**src/rtl/dsp_bb_pkg.sv**
```systemverilog
// rtl/dsp_bb_pkg.sv - shared width helpers for the DSP building blocks
package dsp_bb_pkg;

   function automatic int clog2(input int v);
      int r;
      int x;
      r = 0;
      x = v - 1;
      while (x > 0) begin
         r = r + 1;
         x = x >> 1;
      end
      return r;
   endfunction

   function automatic int max(input int a, input int b);
      return (a > b) ? a : b;
   endfunction

   // Two guard bits keep the sign-extended sum exact for any operand pair.
   function automatic int sum_width(input int aw, input int bw);
      return max(aw, bw) + 2;
   endfunction

   function automatic int chan_width(input int n);
      return (n < 2) ? 1 : clog2(n);
   endfunction

endpackage

```
**src/rtl/rr_arbiter.sv**
```systemverilog
// rtl/rr_arbiter.sv - round-robin arbiter owning the search pointer
module rr_arbiter
   import dsp_bb_pkg::*;
#(
   parameter int N = 4,
   localparam int CW = chan_width(N)
) (
   input  logic          clk,
   input  logic          reset,
   input  logic [N-1:0]  req,
   input  logic          enable,
   input  logic          advance,
   output logic [N-1:0]  grant,
   output logic [CW-1:0] index
);

   logic [CW-1:0] ptr;
   logic          found;
   int            sel;

   // Search starts at the pointer and wraps, so the last winner goes to the back.
   always_comb begin
      grant = '0;
      index = '0;
      found = 1'b0;
      sel   = 0;
      for (int i = 0; i < N; i++) begin
         sel = int'(ptr) + i;
         if (sel >= N) sel = sel - N;
         if (enable && !found && req[sel]) begin
            found      = 1'b1;
            grant[sel] = 1'b1;
            index      = CW'(sel);
         end
      end
   end

   always_ff @(posedge clk) begin
      if (reset) begin
         ptr <= '0;
      end else if (advance) begin
         ptr <= (index == CW'(N-1)) ? '0 : index + CW'(1);
      end
   end

endmodule

```
**src/rtl/signed_adder.sv**
```systemverilog
// rtl/signed_adder.sv - combinational exact-width signed adder
module signed_adder
   import dsp_bb_pkg::*;
#(
   parameter int AWIDTH = 16,
   parameter int BWIDTH = 16,
   localparam int SWIDTH = sum_width(AWIDTH, BWIDTH)
) (
   input  logic signed [AWIDTH-1:0] a,
   input  logic signed [BWIDTH-1:0] b,
   output logic signed [SWIDTH-1:0] sum
);

   logic signed [SWIDTH-1:0] a_ext;
   logic signed [SWIDTH-1:0] b_ext;

   assign a_ext = {{(SWIDTH-AWIDTH){a[AWIDTH-1]}}, a};
   assign b_ext = {{(SWIDTH-BWIDTH){b[BWIDTH-1]}}, b};
   assign sum   = a_ext + b_ext;

endmodule

```
**src/rtl/signed_adder_rr_sched.sv**
```systemverilog
// rtl/signed_adder_rr_sched.sv - round-robin time-sharing of one signed adder
module signed_adder_rr_sched
   import dsp_bb_pkg::*;
#(
   parameter int NCH    = 4,
   parameter int AWIDTH = 16,
   parameter int BWIDTH = 16,
   localparam int SWIDTH = sum_width(AWIDTH, BWIDTH),
   localparam int CWIDTH = chan_width(NCH)
) (
   input  logic                    i_clk,
   input  logic                    i_reset,
   input  logic [NCH-1:0]          i_valid,
   input  logic [NCH*AWIDTH-1:0]   i_a,
   input  logic [NCH*BWIDTH-1:0]   i_b,
   output logic [NCH-1:0]          o_ready,
   output logic                    o_valid,
   output logic [SWIDTH-1:0]       o_sum,
   output logic [CWIDTH-1:0]       o_chan,
   input  logic                    i_ready
);

   logic                     can_load;
   logic                     enable;
   logic                     transfer;
   logic [NCH-1:0]           grant;
   logic [CWIDTH-1:0]        gidx;
   logic signed [AWIDTH-1:0] a_sel;
   logic signed [BWIDTH-1:0] b_sel;
   logic signed [SWIDTH-1:0] sum;

   // Result register can take a new sum when empty or draining this cycle.
   assign can_load = !o_valid || i_ready;
   assign enable   = can_load && !i_reset;
   assign transfer = |(grant & i_valid);
   assign o_ready  = grant;

   rr_arbiter #(.N(NCH)) u_arb (
      .clk     (i_clk),
      .reset   (i_reset),
      .req     (i_valid),
      .enable  (enable),
      .advance (transfer),
      .grant   (grant),
      .index   (gidx)
   );

   assign a_sel = i_a[int'(gidx)*AWIDTH +: AWIDTH];
   assign b_sel = i_b[int'(gidx)*BWIDTH +: BWIDTH];

   signed_adder #(.AWIDTH(AWIDTH), .BWIDTH(BWIDTH)) u_add (
      .a   (a_sel),
      .b   (b_sel),
      .sum (sum)
   );

   always_ff @(posedge i_clk) begin
      if (i_reset) begin
         o_valid <= 1'b0;
         o_sum   <= '0;
         o_chan  <= '0;
      end else if (transfer) begin
         o_valid <= 1'b1;
         o_sum   <= sum;
         o_chan  <= gidx;
      end else if (i_ready) begin
         o_valid <= 1'b0;
      end
   end

endmodule

```
**config.mk**
```make
export PLATFORM = ihp-sg13g2
export DESIGN_NAME = signed_adder_rr_sched
export DESIGN_NICKNAME = d
export VERILOG_FILES = /design/src/rtl/dsp_bb_pkg.sv /design/src/rtl/rr_arbiter.sv /design/src/rtl/signed_adder.sv /design/src/rtl/signed_adder_rr_sched.sv
export SDC_FILE = /design/constraint.sdc
export NUM_CORES = 1
export LEC_CHECK = 0
export BUFFER_PORTS_ARGS = -buffer_cell sg13g2_buf_4
export CAP_MARGIN = 20
export CORE_ASPECT_RATIO = 0.7
export CORE_MARGIN = 35
export CORE_UTILIZATION = 52
export CTS_CLUSTER_DIAMETER = 120
export DETAILED_ROUTE_END_ITERATION = 8
export PLACE_DENSITY = 0.84
export SKIP_CTS_REPAIR_TIMING = 1
export SLEW_MARGIN = 20
export SYNTH_ARGS = -nofsm -noshare
export SYNTH_HDL_FRONTEND = slang
export SYNTH_HIERARCHICAL = 1
export SYNTH_SLANG_ARGS = --single-unit
```
**constraint.sdc**
```tcl
create_clock -name i_clk -period 4.81 [get_ports i_clk]
set_input_delay 0.481 -clock i_clk [delete_from_list [all_inputs] [get_ports i_clk]]
set_output_delay 0.481 -clock i_clk [all_outputs]
set_load 0.05 [all_outputs]
```
* Yosys cells after proc, flatten, opt, wreduce, memory -nomap -nowiden
Index checks and enable logic that the tools add are counted.
Word-level totals: word-level logic and storage cells 90, output and inout port bits 25, register bits after elaboration 23
Cells by class: equal/unequal tests 1, $add $sub $neg 9, mux-type cells 38, shifts and indexed selects 2, bitwise gates (word level) 4, reduce and logical (&&, ||, !) cells 20, $lt $le $gt $ge 12
Operator list (number):
- 32-bit by 1-bit >= comparator with 1-bit output (second input constant) | 4
- 32-bit by 4-bit < comparator with 1-bit output (second input constant) | 4
- 32-bit two-way mux | 4
- 64-bit by 7-bit indexed part select with 16-bit output | 2
- 32-bit by 4-bit >= comparator with 1-bit output (second input constant) | 3
- 32-bit by 4-bit subtractor with 32-bit output (second input constant) | 3
- 16-bit by 16-bit adder with 17-bit output | 1
- 1-bit two-way mux | 17
- 4-bit two-way mux | 4
- 1-bit logical AND | 12
- 4-bit bitwise OR | 3
- 2-bit two-way mux | 5
- 1-bit binary-select mux with 2-bit select | 4
- 1-bit demux with 2-bit select | 4
- 2-bit by 2-bit adder with 3-bit output (second input constant) | 2
- 1-bit zero test | 5
- 4-bit AND | 1
- 4-bit OR reduction | 1
- 2-bit by 3-bit subtractor with 4-bit output (second input constant) | 1
- 2-bit by 1-bit adder with 3-bit output (second input constant) | 1
- 2-bit by 3-bit >= comparator with 1-bit output (second input constant) | 1
- 2-bit by 1-bit adder with 2-bit output (second input constant) | 1
- 2-bit == test (second input constant) | 1
- 2-bit nonzero test | 1
- 1-bit logical OR | 1

* Longest topological paths before layout
Gate-level depths: netlist of the first run.
depth after elaboration 22, mapped depth 24, depth with buffers taken out 19

* By module
The synthesis of the first run kept the hierarchy.
By module, submodules not included:
- signed_adder_rr_sched | cells each 137, times used 1, area an instance 3334.8 µm², sequential area each 1028.8 µm²
- signed_adder | cells each 168, times used 1, area an instance 1823.3 µm², sequential area each 0.0 µm²
- rr_arbiter | cells each 72, times used 1, area an instance 783.7 µm², sequential area each 98.0 µm²

* Least setup slack after synthesis of the first run
Ideal clock, no wire load.
kind input to register, start input port i_reset, end register o_sum[13], data arrival time 3465 ps, stages 23, setup time 118 ps, path buffers 5, slack 1227 ps, data required time 4692 ps, cells stage by stage buf_2 -> buf_1 -> nor2b_1 -> nor2b_1 -> nor2b_1 -> o21ai_1 -> o21ai_1 -> o21ai_1 -> nor2_1 -> buf_8 -> buf_8 -> mux4_1 -> a221oi_1 -> o21ai_1 -> and4_1 -> a221oi_1 -> a22oi_1 -> buf_4 -> nand4_1 -> and4_1 -> and3_1 -> nor2b_1 -> mux2_1
Between the ends: longest elaborated chain between the ends 18, elaborated cells between the ends (all ways) 31
RTL lines:
- start: declaration | line signed_adder_rr_sched.sv:12 | input logic i_reset,
- 1-bit zero test * | line signed_adder_rr_sched.sv:34 | assign enable = can_load && !i_reset;
- 1-bit logical AND * | line signed_adder_rr_sched.sv:34
- named net enable | line signed_adder_rr_sched.sv:24 | logic enable;
- 1-bit logical AND | line rr_arbiter.sv:30 | if (enable && !found && req[sel]) begin
- 1-bit two-way mux | line rr_arbiter.sv:30
- 1-bit zero test | line rr_arbiter.sv:30
- 1-bit logical AND (2 in series) | line rr_arbiter.sv:30
- 1-bit two-way mux | line rr_arbiter.sv:30
- [4 not listed]
- 1-bit zero test | line rr_arbiter.sv:30
- 1-bit logical AND (2 in series) | line rr_arbiter.sv:30
- 2-bit two-way mux * | line rr_arbiter.sv:30
- named net gidx[0] | line signed_adder_rr_sched.sv:27 | logic [CWIDTH-1:0] gidx;
- 64-bit by 7-bit indexed part select with 16-bit output * | line signed_adder_rr_sched.sv:49 | assign b_sel = i_b[int'(gidx)*BWIDTH +: BWIDTH];
- named net b_sel[4] | line signed_adder_rr_sched.sv:29 | logic signed [BWIDTH-1:0] b_sel;
- 16-bit by 16-bit adder with 17-bit output * | line signed_adder.sv:19 | assign sum = a_ext + b_ext;
- named net sum[13] | line signed_adder_rr_sched.sv:30 | logic signed [SWIDTH-1:0] sum;
- end signal: assignment | line signed_adder_rr_sched.sv:64 | o_sum <= sum;
- end: declaration | line signed_adder_rr_sched.sv:18 | output logic [SWIDTH-1:0] o_sum,
Mark *: on every way through the listed nets, which the timed path passes. The rest lies on a longest branch. A chain may end at the register's enable or synchronous reset.

* Worst setup path after layout of the first run
start input port i_ready, end register o_sum[13]
Between the ends: longest elaborated chain between the ends 18, elaborated cells between the ends (all ways) 31
RTL lines:
- start: declaration | line signed_adder_rr_sched.sv:20 | input logic i_ready
- 1-bit logical OR * | line signed_adder_rr_sched.sv:33 | assign can_load = !o_valid || i_ready;
- 1-bit logical AND * | line signed_adder_rr_sched.sv:34
- named net enable | line signed_adder_rr_sched.sv:24
- 1-bit logical AND | line rr_arbiter.sv:30
- 1-bit two-way mux | line rr_arbiter.sv:30
- 1-bit zero test | line rr_arbiter.sv:30
- 1-bit logical AND (2 in series) | line rr_arbiter.sv:30
- 1-bit two-way mux | line rr_arbiter.sv:30
- [4 not listed]
- 1-bit zero test | line rr_arbiter.sv:30
- 1-bit logical AND (2 in series) | line rr_arbiter.sv:30
- 2-bit two-way mux * | line rr_arbiter.sv:30
- named net gidx[0] | line signed_adder_rr_sched.sv:27
- 64-bit by 7-bit indexed part select with 16-bit output * | line signed_adder_rr_sched.sv:48 | assign a_sel = i_a[int'(gidx)*AWIDTH +: AWIDTH];
- named net a_sel[13] | line signed_adder_rr_sched.sv:28 | logic signed [AWIDTH-1:0] a_sel;
- 16-bit by 16-bit adder with 17-bit output * | line signed_adder.sv:19
- named net sum[13] | line signed_adder_rr_sched.sv:30
Marked as above.

==> results.md, run 1 <==
- Status: complete, no violations
- Max cap viols: 0
- Register area share after synthesis: 18.96%
- DR pass1 iterations: 4
- Die ar.: 0.03153 sq mm
- Dominant cell type by area after synthesis: mux4_1
- Clock-pin slew on the worst setup and hold paths: 50 ps
- Min-Delay Path Class: reg -> reg
- Simple-gate share of the synthesized area: 24.00%
- Total GRT Usage: 7.822%
- Clock skew: 5.375 ps
- Post-route DRC violation count: 0
- WP data arrival: 4300 ps
- Critical Path End Type: register
- Mapped Cells: 377
- PnR worst setup slack: 587.3 ps
- Tap cell count: 0
- Placed cell areas: 0.008203 sq mm
- Post-synthesis mux area share: 27.60%
- Critical path start-end classification: in -> reg
- Die width: 197.8 um
- Synth Flop Type: dfrbpq_1
- Maximum fanout along the worst path: 8
- Metal4 wire len: 397 um
- Setup TNS: 0 ps
- Share of cells above drive strength 1: 30.07%
- Top area cells in the synthesized netlist: mux4_1, dfrbpq_1, nor2b_1
- Lkg Pwr: 0.2200 uW
- Overflow after GRT: 0
- Post-DRT Antenna Nets: 0
- CTS root buffer: buf_4
- Worst skew pair latency: 190 ps
- Compound-Gate Fraction of Synth Area: 12.61%
- CP startpoint kind: input pin
- Die Y-Extent: 159.4 um
- Final cell count without fillers: 572
- Crit share post-route: 87.79%
- Iter 0 DRT Violations: 316
- # H-tree levels: 2
- Max-fanout violation count: 0
- # IOs: 160
- Place WS: 469.9 ps
- Count leader, synth: nor2b_1
- Metal3 routed WL: 10.58 mm
- Layout area overhead: 39.36%
- TritonCTS clock tree: done
- Number of synthesized register bits: 23
- Core Rows: 22
- Fin nets: 708
- Overall power: 1752 uW
- Finish-stage setup viols: 0
- Number of global-route vias before repair: 3679
- Avg Cell Area, Syn: 15.76 sq um
- Mapped Area: 0.005942 sq mm
- Hpwl dp: 17.35 mm
- Min Tclk post-route: 4223 ps
- Top cell type's share of synthesized area: 20.52%
- Core area: 0.01062 sq mm
- Post-synth top cells: nor2b_1, mux4_1, o21ai_1
- Placed Cells incl. Taps: 566
- CTS max path bufs: 2
- RSZ-0062 raised after global routing: no
- # diodes: 0
- Final WL: 19.23 mm
- Max transition margin: 86.72%
- First-pass GRT wire length: 27.65 mm
- Slew Viols, Final: 0
- Num CTS Buffers: 5
- Initial Util: 55.96%
- Final Hold Fails: 0
- Worst-Margin Slew: 332.9 ps
- Clk sinks: 23
- Final instance area: 0.008281 sq mm
- Metal2 Wirelength: 8.251 mm
- Fmax: 236.8 MHz
- IO Port Bufs: 159
- XOR/XNOR share of the synthesized area: 7.084%
- Drt via density: 6.049
- Largest family of logic cells by synthesized area: multiplexers
- WP data required: 4880 ps
- Initial antenna violation count: 0
- Power Density: 211.5 mW/mm^2
- Max VDD drop: 2.984 mV
- Largest net degree at the start of global routing: 9
- WL/cell: 33.62 um
- Vias: 3460
- GPL Wtd Cong: 0.6511
- Post-synthesis cell type count: 34
- Yosys Warn Count: 5
## layout by cell type, fill, tap and decap left out
master,Yosys,final
a21o_1,9,9
a21oi_1,19,19
a221oi_1,7,7
a22oi_1,9,9
and2_1,6,6
and2_2,1,1
and3_1,8,8
and4_1,2,2
buf_1,5,32
buf_2,6,2
buf_4,5,165
buf_8,8,1
dfrbpq_1,23,23
inv_1,14,15
mux2_1,21,21
mux2_2,2,2
mux4_1,32,32
nand2_1,11,11
nand2b_1,6,6
nand3_1,12,12
nand3b_1,3,3
nand4_1,7,7
nor2_1,25,25
nor2b_1,49,49
nor3_1,11,11
nor4_1,7,7
nor4_2,1,1
o21ai_1,29,29
or2_1,4,4
or3_1,1,1
tiehi,2,23
xnor2_1,17,17
xor2_1,12,12
## path summary, 6_finish.rpt
kind | from | end | slack (ps) | cells past startpoint
max | i_ready | o_sum[13]$_SDFFE_PP0P_ | 590 | 22
min reg2reg | o_valid$_SDFFE_PP0P_ | o_valid$_SDFFE_PP0P_ | 330 | 2
min | o_valid$_SDFFE_PP0P_ | o_valid$_SDFFE_PP0P_ | 330 | 2
max reg2reg | o_valid$_SDFFE_PP0P_ | o_sum[13]$_SDFFE_PP0P_ | 780 | 21
## flip-flops by register name, indices dropped and copies added, names as in the netlist
signal     count
u_arb/ptr      2
o_sum         18
o_chan         2
o_valid        1
## power breakdown
group | switching (uW) | total (uW) | internal [uW]
registers | 25.3 | 370 | 344
logic | 620 | 1300 | 683
clock network | 39.7 | 78.7 | 38.9
## metrics by stage
step                      utilization, %  hold slack [ps]
final                              77.99            333.5
after CTS                          77.99            339.8
after global routing               77.99            361.8
after detailed placement           77.26            327.8
after floorplan                        -            364.6
after global placement             77.26            314.1
## metal layers
metal	vias up	share of wire [%]	global-route usage [%]
Metal1	1800	-	-
Metal5	-	0	0
Metal3	93	55	15.39
Metal4	0	2.1	0
Metal2	1567	43	15.86
## worst max-delay path: stages
cell	delay [ps]
buf_4	60
nand2b_1	70
nor2b_1	220
nor2b_1	220
nor2b_1	170
o21ai_1	180
o21ai_1	140
o21ai_1	130
nor2_1	300
buf_8	190
buf_1	270
buf_1	330
mux4_1	380
xor2_1	150
buf_1	150
buf_1	140
a21oi_1	100
nand3_1	90
nor3_1	140
and3_1	150
nor2b_1	90
mux2_1	100
## cells by family after synthesis
| group | after synthesis |
|---|---|
| xor gates and xnor gates | 29 |
| muxes | 55 |
| DFF | 23 |
| buffers and inverters | 41 |
| AOI/OAI and AO/OA | 73 |
| and+or+nand+nor | 154 |
| other | 2 |
## final cells by class
class | instances | area [sq um]
inverters | 14 | 76.20
tie cells | 23 | 166.9
clock buffers | 5 | 72.58
clock inverters | 1 | 5.443
flip-flops and latches | 23 | 1127
fillers | 454 | 2337
repair buffers | 195 | 2596
multi-input cells | 311 | 4237
Power figures use the tool's default switching activity.
==> run 2, diff against run 1 <==
--- a/config.mk
+++ b/config.mk
@@ -13,6 +13,7 @@
 export CTS_CLUSTER_DIAMETER = 120
 export DETAILED_ROUTE_END_ITERATION = 8
 export PLACE_DENSITY = 0.84
+export RECOVER_POWER = 100
 export SKIP_CTS_REPAIR_TIMING = 1
 export SLEW_MARGIN = 20
 export SYNTH_ARGS = -nofsm -noshare
==> results.md, run 2 (synthesis results as in run 1) <==
- Finish-stage setup viols: 0 (unchanged)
- WP data arrival: 4390 ps (+90 ps)
- # IOs: 160 (unchanged)
- Grt Metal4 use: 0% (unchanged)
- Max reg flops: 18 (unchanged)
- Crit path cell chain: dlygate4sd2_1, nand2b_1, nor2b_1, nor2b_1, nor2b_1, o21ai_1, o21ai_1, o21ai_1, nor2_1, buf_8, buf_1, buf_1, mux4_1, xor2_1, buf_1, buf_1, a21oi_1, nand3_1, nor3_1, and3_1, nor2b_1, mux2_1
- CTS max path bufs: 2 (unchanged)
- Iter 0 DRT Violations: 335 (+6.0%)
- Share of cells above drive strength 1: 25.17% (-4.9 points)
- Final Hold Fails: 0 (unchanged)
- CTS root buffer: buf_4
- Busiest grt layer: Metal2
- Worst skew pair latency: 190 ps (about the same)
- Clk sinks: 23 (unchanged)
- Overflow after GRT: 0 (unchanged)
- Critical-path top delay cell: mux4_1
- Initial antenna violation count: 0 (unchanged)
- FF+latch area: 0.001127 sq mm (unchanged)
- Fmax: 231.4 MHz (-2.3%)
- Layout area overhead: 36.09%
- Crit path buf inv count: 6 (unchanged)
- Core Rows: 22 (unchanged)
- Max cap viols: 0 (unchanged)
- DR pass1 iterations: 4 (unchanged)
- Filler Cell Count: 475 (+4.6%)
- Crit path launch: i_ready
- Max VDD drop: 3.039 mV (+1.8%)
- Initial Util: 55.96% (unchanged)
- Number of global-route vias before repair: 3679 (unchanged)
- Maximum fanout along the worst path: 8 (unchanged)
- Core Util, Final: 76.16% (-1.8 points)
- Worst r2r src: o_valid$_SDFFE_PP0P_
- Clock-pin slew on the worst setup and hold paths: 50 ps (about the same)
- WP data required: 4880 ps (about the same)
- Power Density: 210.9 mW/mm^2 (-0.30%)
- RSZ-0062 raised after global routing: no
- Tap cell count: 0 (unchanged)
- Critical path start-end classification: in -> reg
- Hold wc startpoint: o_valid$_SDFFE_PP0P_
- Min Tclk post-route: 4322 ps (+98.93 ps)
- WL/cell: 33.62 um (about the same)
- Grt Metal3 use: 15.39% (unchanged)
- GPL Wtd Cong: 0.6511 (unchanged)
- Post-route DRC violation count: 0 (unchanged)
- TritonCTS clock tree: done
- Top Family by Delay on Critical Path: simple AND/OR/NAND/NOR gates
- Most common cell after layout, fill and taps aside: buf_4
- CP startpoint kind: input pin
- Die ar.: 0.03153 sq mm (unchanged)
- # diodes: 0 (unchanged)
- Critical Path Max Stage Delay: 380 ps (about the same)
- Die width: 197.8 um (unchanged)
- Max transition margin: 86.14% (-0.58 points)
- Min-Delay Path Class: reg -> reg
- Crit share post-route: 89.85% (+2.1 points)
- Critical Path End Type: register
- Max-fanout violation count: 0 (unchanged)
- Worst-Margin Slew: 347.5 ps (+14.61 ps)
- Slew Viols, Final: 0 (unchanged)
- Drt via density: 6.129 (+1.3%)
- Post-DRT Antenna Nets: 0 (unchanged)
- Total GRT Usage: 7.822% (unchanged)
- Leading cell types in the layout, fill and taps excluded: buf_4, buf_1, nor2b_1
- Final WL: 19.23 mm (about the same)
- Clock skew: 5.374 ps (-0.001250 ps)
- Die Y-Extent: 159.4 um (unchanged)
- Metal2 usage: 15.86% (unchanged)
- Num CTS Buffers: 5 (unchanged)
- Core area: 0.01062 sq mm (unchanged)
- Biggest regs: o_sum (18), o_chan (2), u_arb/ptr (2)
- Vias: 3506 (+1.3%)
- Top reg by flops: o_sum
- Footprint of the multi-input gates: 0.004224 sq mm (-0.30%)
- Status: complete, no violations
- Largest net degree at the start of global routing: 9 (unchanged)
- # H-tree levels: 2 (unchanged)
- IO Port Bufs: 159 (unchanged)
- Fin nets: 708 (unchanged)
- Lkg Pwr: 0.2246 uW (+2.1%)
- Setup TNS: 0 ps (unchanged)
- Hpwl dp: 17.35 mm (unchanged)
- First-pass GRT wire length: 27.65 mm (unchanged)
-- run 2: cell types whose count changed in the layout (fill, tap and decap cells not counted), sizes merged --
cell,delta
buf,-1
dlygate4sd2,+1
-- run 2: metal layers --
layer	share of wire (%)	routed length, um
Metal2	43	8260
Metal3	55	10510
Metal4	2.3	450
Metal5	0.057	11
-- run 2: worst paths after layout --
check,to,slack [ps],cells past startpoint
hold / removal,o_valid$_SDFFE_PP0P_,330,2
setup / recovery,o_sum[13]$_SDFFE_PP0P_,490,22
hold reg to reg,o_valid$_SDFFE_PP0P_,330,2
setup reg to reg,o_sum[13]$_SDFFE_PP0P_,790,21
-- run 2: worst reg2reg max path: cells and delay by family, from the launching register on --
family	cells	stage delay [ps]
and+or+nand+nor	9	1450
buffers and inverters	5	1110
AOI/OAI and AO/OA	4	520
muxes	2	480
DFF	1	180
xor gates and xnor gates	1	150
-- run 2: through the flow --
stage | setup slack (ps) | cell area (sq um) | hold WS, ps | cells | power (uW)
6_report | 488.3 | 8087 | 329.3 | 572 | 1706
5_1_grt | 216.7 | 8087 | 361.9 | 572 | 1801
4_1_cts | 666.6 | 8281 | 339.8 | 572 | 1749
3_5_place_dp | 469.9 | 8203 | 327.8 | 566 | 1669
3_3_place_gp | 664.5 | 8203 | 314.1 | 566 | 1631
2_1_floorplan | 1227 | 6095 | 364.6 | 398 | 1435
-- run 2: layout make-up --
class | instances | share of cell area [%]
multi-input combinational | 311 | 52.23
inverter | 14 | 0.9423
sequential | 23 | 13.93
clock inverter | 1 | 0.06731
timing repair buffer | 195 | 29.86
clock buffer | 5 | 0.8975
tie | 23 | 2.064
-- run 2: report_power, final --
group | internal [uW] | switching, uW
clock network | 38.9 | 39.0
registers | 344 | 22.2
logic | 641 | 620
==> run 3, diff against run 2 <==
--- a/config.mk
+++ b/config.mk
@@ -6,12 +6,13 @@
 export NUM_CORES = 1
 export LEC_CHECK = 0
 export BUFFER_PORTS_ARGS = -buffer_cell sg13g2_buf_4
-export CAP_MARGIN = 20
 export CORE_ASPECT_RATIO = 0.7
 export CORE_MARGIN = 35
 export CORE_UTILIZATION = 52
+export CTS_BUF_LIST = sg13g2_buf_8
 export CTS_CLUSTER_DIAMETER = 120
 export DETAILED_ROUTE_END_ITERATION = 8
+export GPL_TIMING_DRIVEN = 0
 export PLACE_DENSITY = 0.84
 export RECOVER_POWER = 100
 export SKIP_CTS_REPAIR_TIMING = 1
==> results.md, run 3 (synthesis results as in run 1) <==
- Maximum fanout along the worst path: 8 (unchanged)
- Max VDD drop: 2.258 mV (-26%)
- Worst-Margin Slew: 286.5 ps (-61.01 ps)
- TritonCTS clock tree: done
- WP data required: 4830 ps (-50 ps)
- Clock skew: 2.284 ps (-3.090 ps)
- FF-to-FF path depth: 25 (+19%)
- Critical path start-end classification: in -> reg
- Final WL: 20.39 mm (+6.0%)
- # H-tree levels: 2 (unchanged)
- Die Y-Extent: 159.4 um (unchanged)
- Crit path launch: i_reset
- Clock-pin slew on the worst setup and hold paths: 30 ps (-20 ps)
- Post-DRT Antenna Nets: 0 (unchanged)
- Post-route DRC violation count: 0 (unchanged)
- Clk sinks: 23 (unchanged)
- Critical Path End Type: register
- Final instance area: 0.008589 sq mm (+6.2%)
- Status: complete, no violations
- GPL Wtd Cong: 0.6421 (-1.4%)
- Overflow after GRT: 0 (unchanged)
- Pint: 1153 uW (+13%)
- First-pass GRT wire length: 28.68 mm (+3.7%)
- Fmax: 219.1 MHz (-5.3%)
- CTS root buffer: buf_8
- R2R Path End: o_sum[13]$_SDFFE_PP0P_
- Final Hold Fails: 0 (unchanged)
- Most common cell after layout, fill and taps aside: buf_4
- Die width: 197.8 um (unchanged)
- Biggest regs: o_sum (18), o_chan (2), u_arb/ptr (2)
- Top reg by flops: o_sum
- Filler Cell Count: 420 (-12%)
- Iter 0 DRT Violations: 299 (-11%)
- Worst r2r src: u_arb/ptr[0]$_SDFFE_PP0P_
- Finish-stage setup viols: 0 (unchanged)
- Core area: 0.01062 sq mm (unchanged)
- Crit share post-route: 94.88% (+5.0 points)
- Worst skew pair latency: 140 ps (-50 ps)
- Min-Delay Path Class: reg -> reg
- Largest net degree at the start of global routing: 9 (unchanged)
- Core Rows: 22 (unchanged)
- WP data arrival: 4590 ps (+200 ps)
- Comb pwr share: 74.0% (about the same)
- Layout area overhead: 44.55%
- Max transition margin: 88.57% (+2.4 points)
- R2r setup slk: 740 ps (-50 ps)
- Leading cell types in the layout, fill and taps excluded: buf_4, buf_1, nor2b_1
- Max reg flops: 18 (unchanged)
- Vias: 3628 (+3.5%)
- CTS max path bufs: 2 (unchanged)
- Worst Hold Path EP: o_valid$_SDFFE_PP0P_
- # IOs: 160 (unchanged)
- Setup TNS: 0 ps (unchanged)
- IO Port Bufs: 159 (unchanged)
- DR pass1 iterations: 4 (unchanged)
- Drt via density: 5.977 (-2.5%)
- CP startpoint kind: input pin
- Hold wc startpoint: o_valid$_SDFFE_PP0P_
- Placed cell areas: 0.008584 sq mm (+4.6%)
- Num CTS Buffers: 5 (unchanged)
- Total GRT Usage: 8.121% (+0.30 points)
- Fin nets: 743 (+4.9%)
- Share of cells above drive strength 1: 27.35% (+2.2 points)
- Sequential share of power: 19.3% (-2.2 points)
- Die ar.: 0.03153 sq mm (unchanged)
- Tap cell count: 0 (unchanged)
- Max cap viols: 0 (unchanged)
- WL/cell: 33.59 um (about the same)
- Number of global-route vias before repair: 3747 (+1.8%)
- Hold path depth: 2 (unchanged)
- Min Tclk post-route: 4564 ps (+242.0 ps)
- Hpwl dp: 17.59 mm (+1.4%)
- Psw: 733.3 uW (+7.7%)
- Initial antenna violation count: 0 (unchanged)
- # diodes: 0 (unchanged)
- Max-fanout violation count: 0 (unchanged)
- Core Util, Final: 80.90% (+4.7 points)
- Switching Fraction: 38.87% (-1.1 points)
- Power Density: 219.7 mW/mm^2 (+4.2%)
- Initial Util: 55.96% (unchanged)
- Lkg Pwr: 0.2088 uW (-7.0%)
- Slew Viols, Final: 0 (unchanged)
- Clock share of power: 6.8% (+2.2 points)
-- run 3: cell count changes in the layout (fill, tap and decap cells not counted), sizes merged --
cell,previous run,this run
buf,199,233
dlygate4sd2,1,0
dlygate4sd3,0,2
-- run 3: through the flow --
stage               total power [uW]  hold slack (ps)  worst slack [ps]  std cells
detailed placement              1769            310.4            -197.1        582
global placement                1700            307.6             465.7        557
CTS                             1903            318.1            -76.40        588
global route                    1987            345.0            -39.98        607
finish                          1887            313.0             246.3        607
floorplan                       1435            364.6              1227        398
-- run 3: how the worst max path moves through the flow --
| stage | to | slack [ps] | cells after the start |
|---|---|---|---|
| global route | o_sum[13]$_SDFFE_PP0P_ | -40 | 28 |
| CTS | o_sum[13]$_SDFFE_PP0P_ | -80 | 27 |
| detailed placement | o_sum[13]$_SDFFE_PP0P_ | -200 | 27 |
| floorplan | o_sum[13]$_SDFFE_PP0P_ | 1230 | 23 |
| finish | o_sum[13]$_SDFFE_PP0P_ | 250 | 28 |
| global placement | o_sum[15]$_SDFFE_PP0P_ | 470 | 23 |
-- run 3: layout make-up --
| cell class | count | area (sq um) | area share (%) |
|---|---|---|---|
| plain buffers | 27 | 413.7 | 4.816 |
| clock buffers | 5 | 117.9 | 1.373 |
| clock inverters | 1 | 5.443 | 0.06337 |
| inverters | 14 | 76.20 | 0.8872 |
| multi-input cells | 311 | 4229 | 49.24 |
| flip-flops and latches | 23 | 1127 | 13.12 |
| tie cells | 23 | 166.9 | 1.943 |
| repair buffers | 203 | 2453 | 28.56 |
-- run 3: power by group through the flow --
stage | Sequential [uW] | Combinational (uW) | Clock [uW]
6_report | 363 | 1400 | 128
5_1_grt | 368 | 1480 | 135
4_1_cts | 368 | 1410 | 130
3_5_place_dp | 370 | 1400 | 0
3_3_place_gp | 368 | 1330 | 0
2_1_floorplan | 456 | 979 | 0
-- run 3: routing by layer --
metal	wire, um	up-vias	track usage [%]	share of wire, %
Metal1	-	1872	-	-
Metal2	9139	1635	17.10	45
Metal3	10430	121	15.30	51
Metal4	819	0	0.2169	4.0
Metal5	0	-	0	0
-- run 3: critical path: stages --
cell and delay (ps):
buf_4 70, buf_2 100, buf_1 100, buf_1 160
nor2b_2 150, nor2b_1 200, nor2b_1 170, o21ai_1 170
o21ai_1 130, o21ai_1 120, nor2_1 130, buf_8 130
buf_8 90, buf_2 220, mux4_1 380, buf_1 110
a221oi_1 200, o21ai_1 90, and4_1 110, a221oi_1 220
a22oi_1 210, buf_4 130, buf_1 140, nand4_1 80
and4_1 160, and3_1 110, nor2b_1 110, mux2_1 130
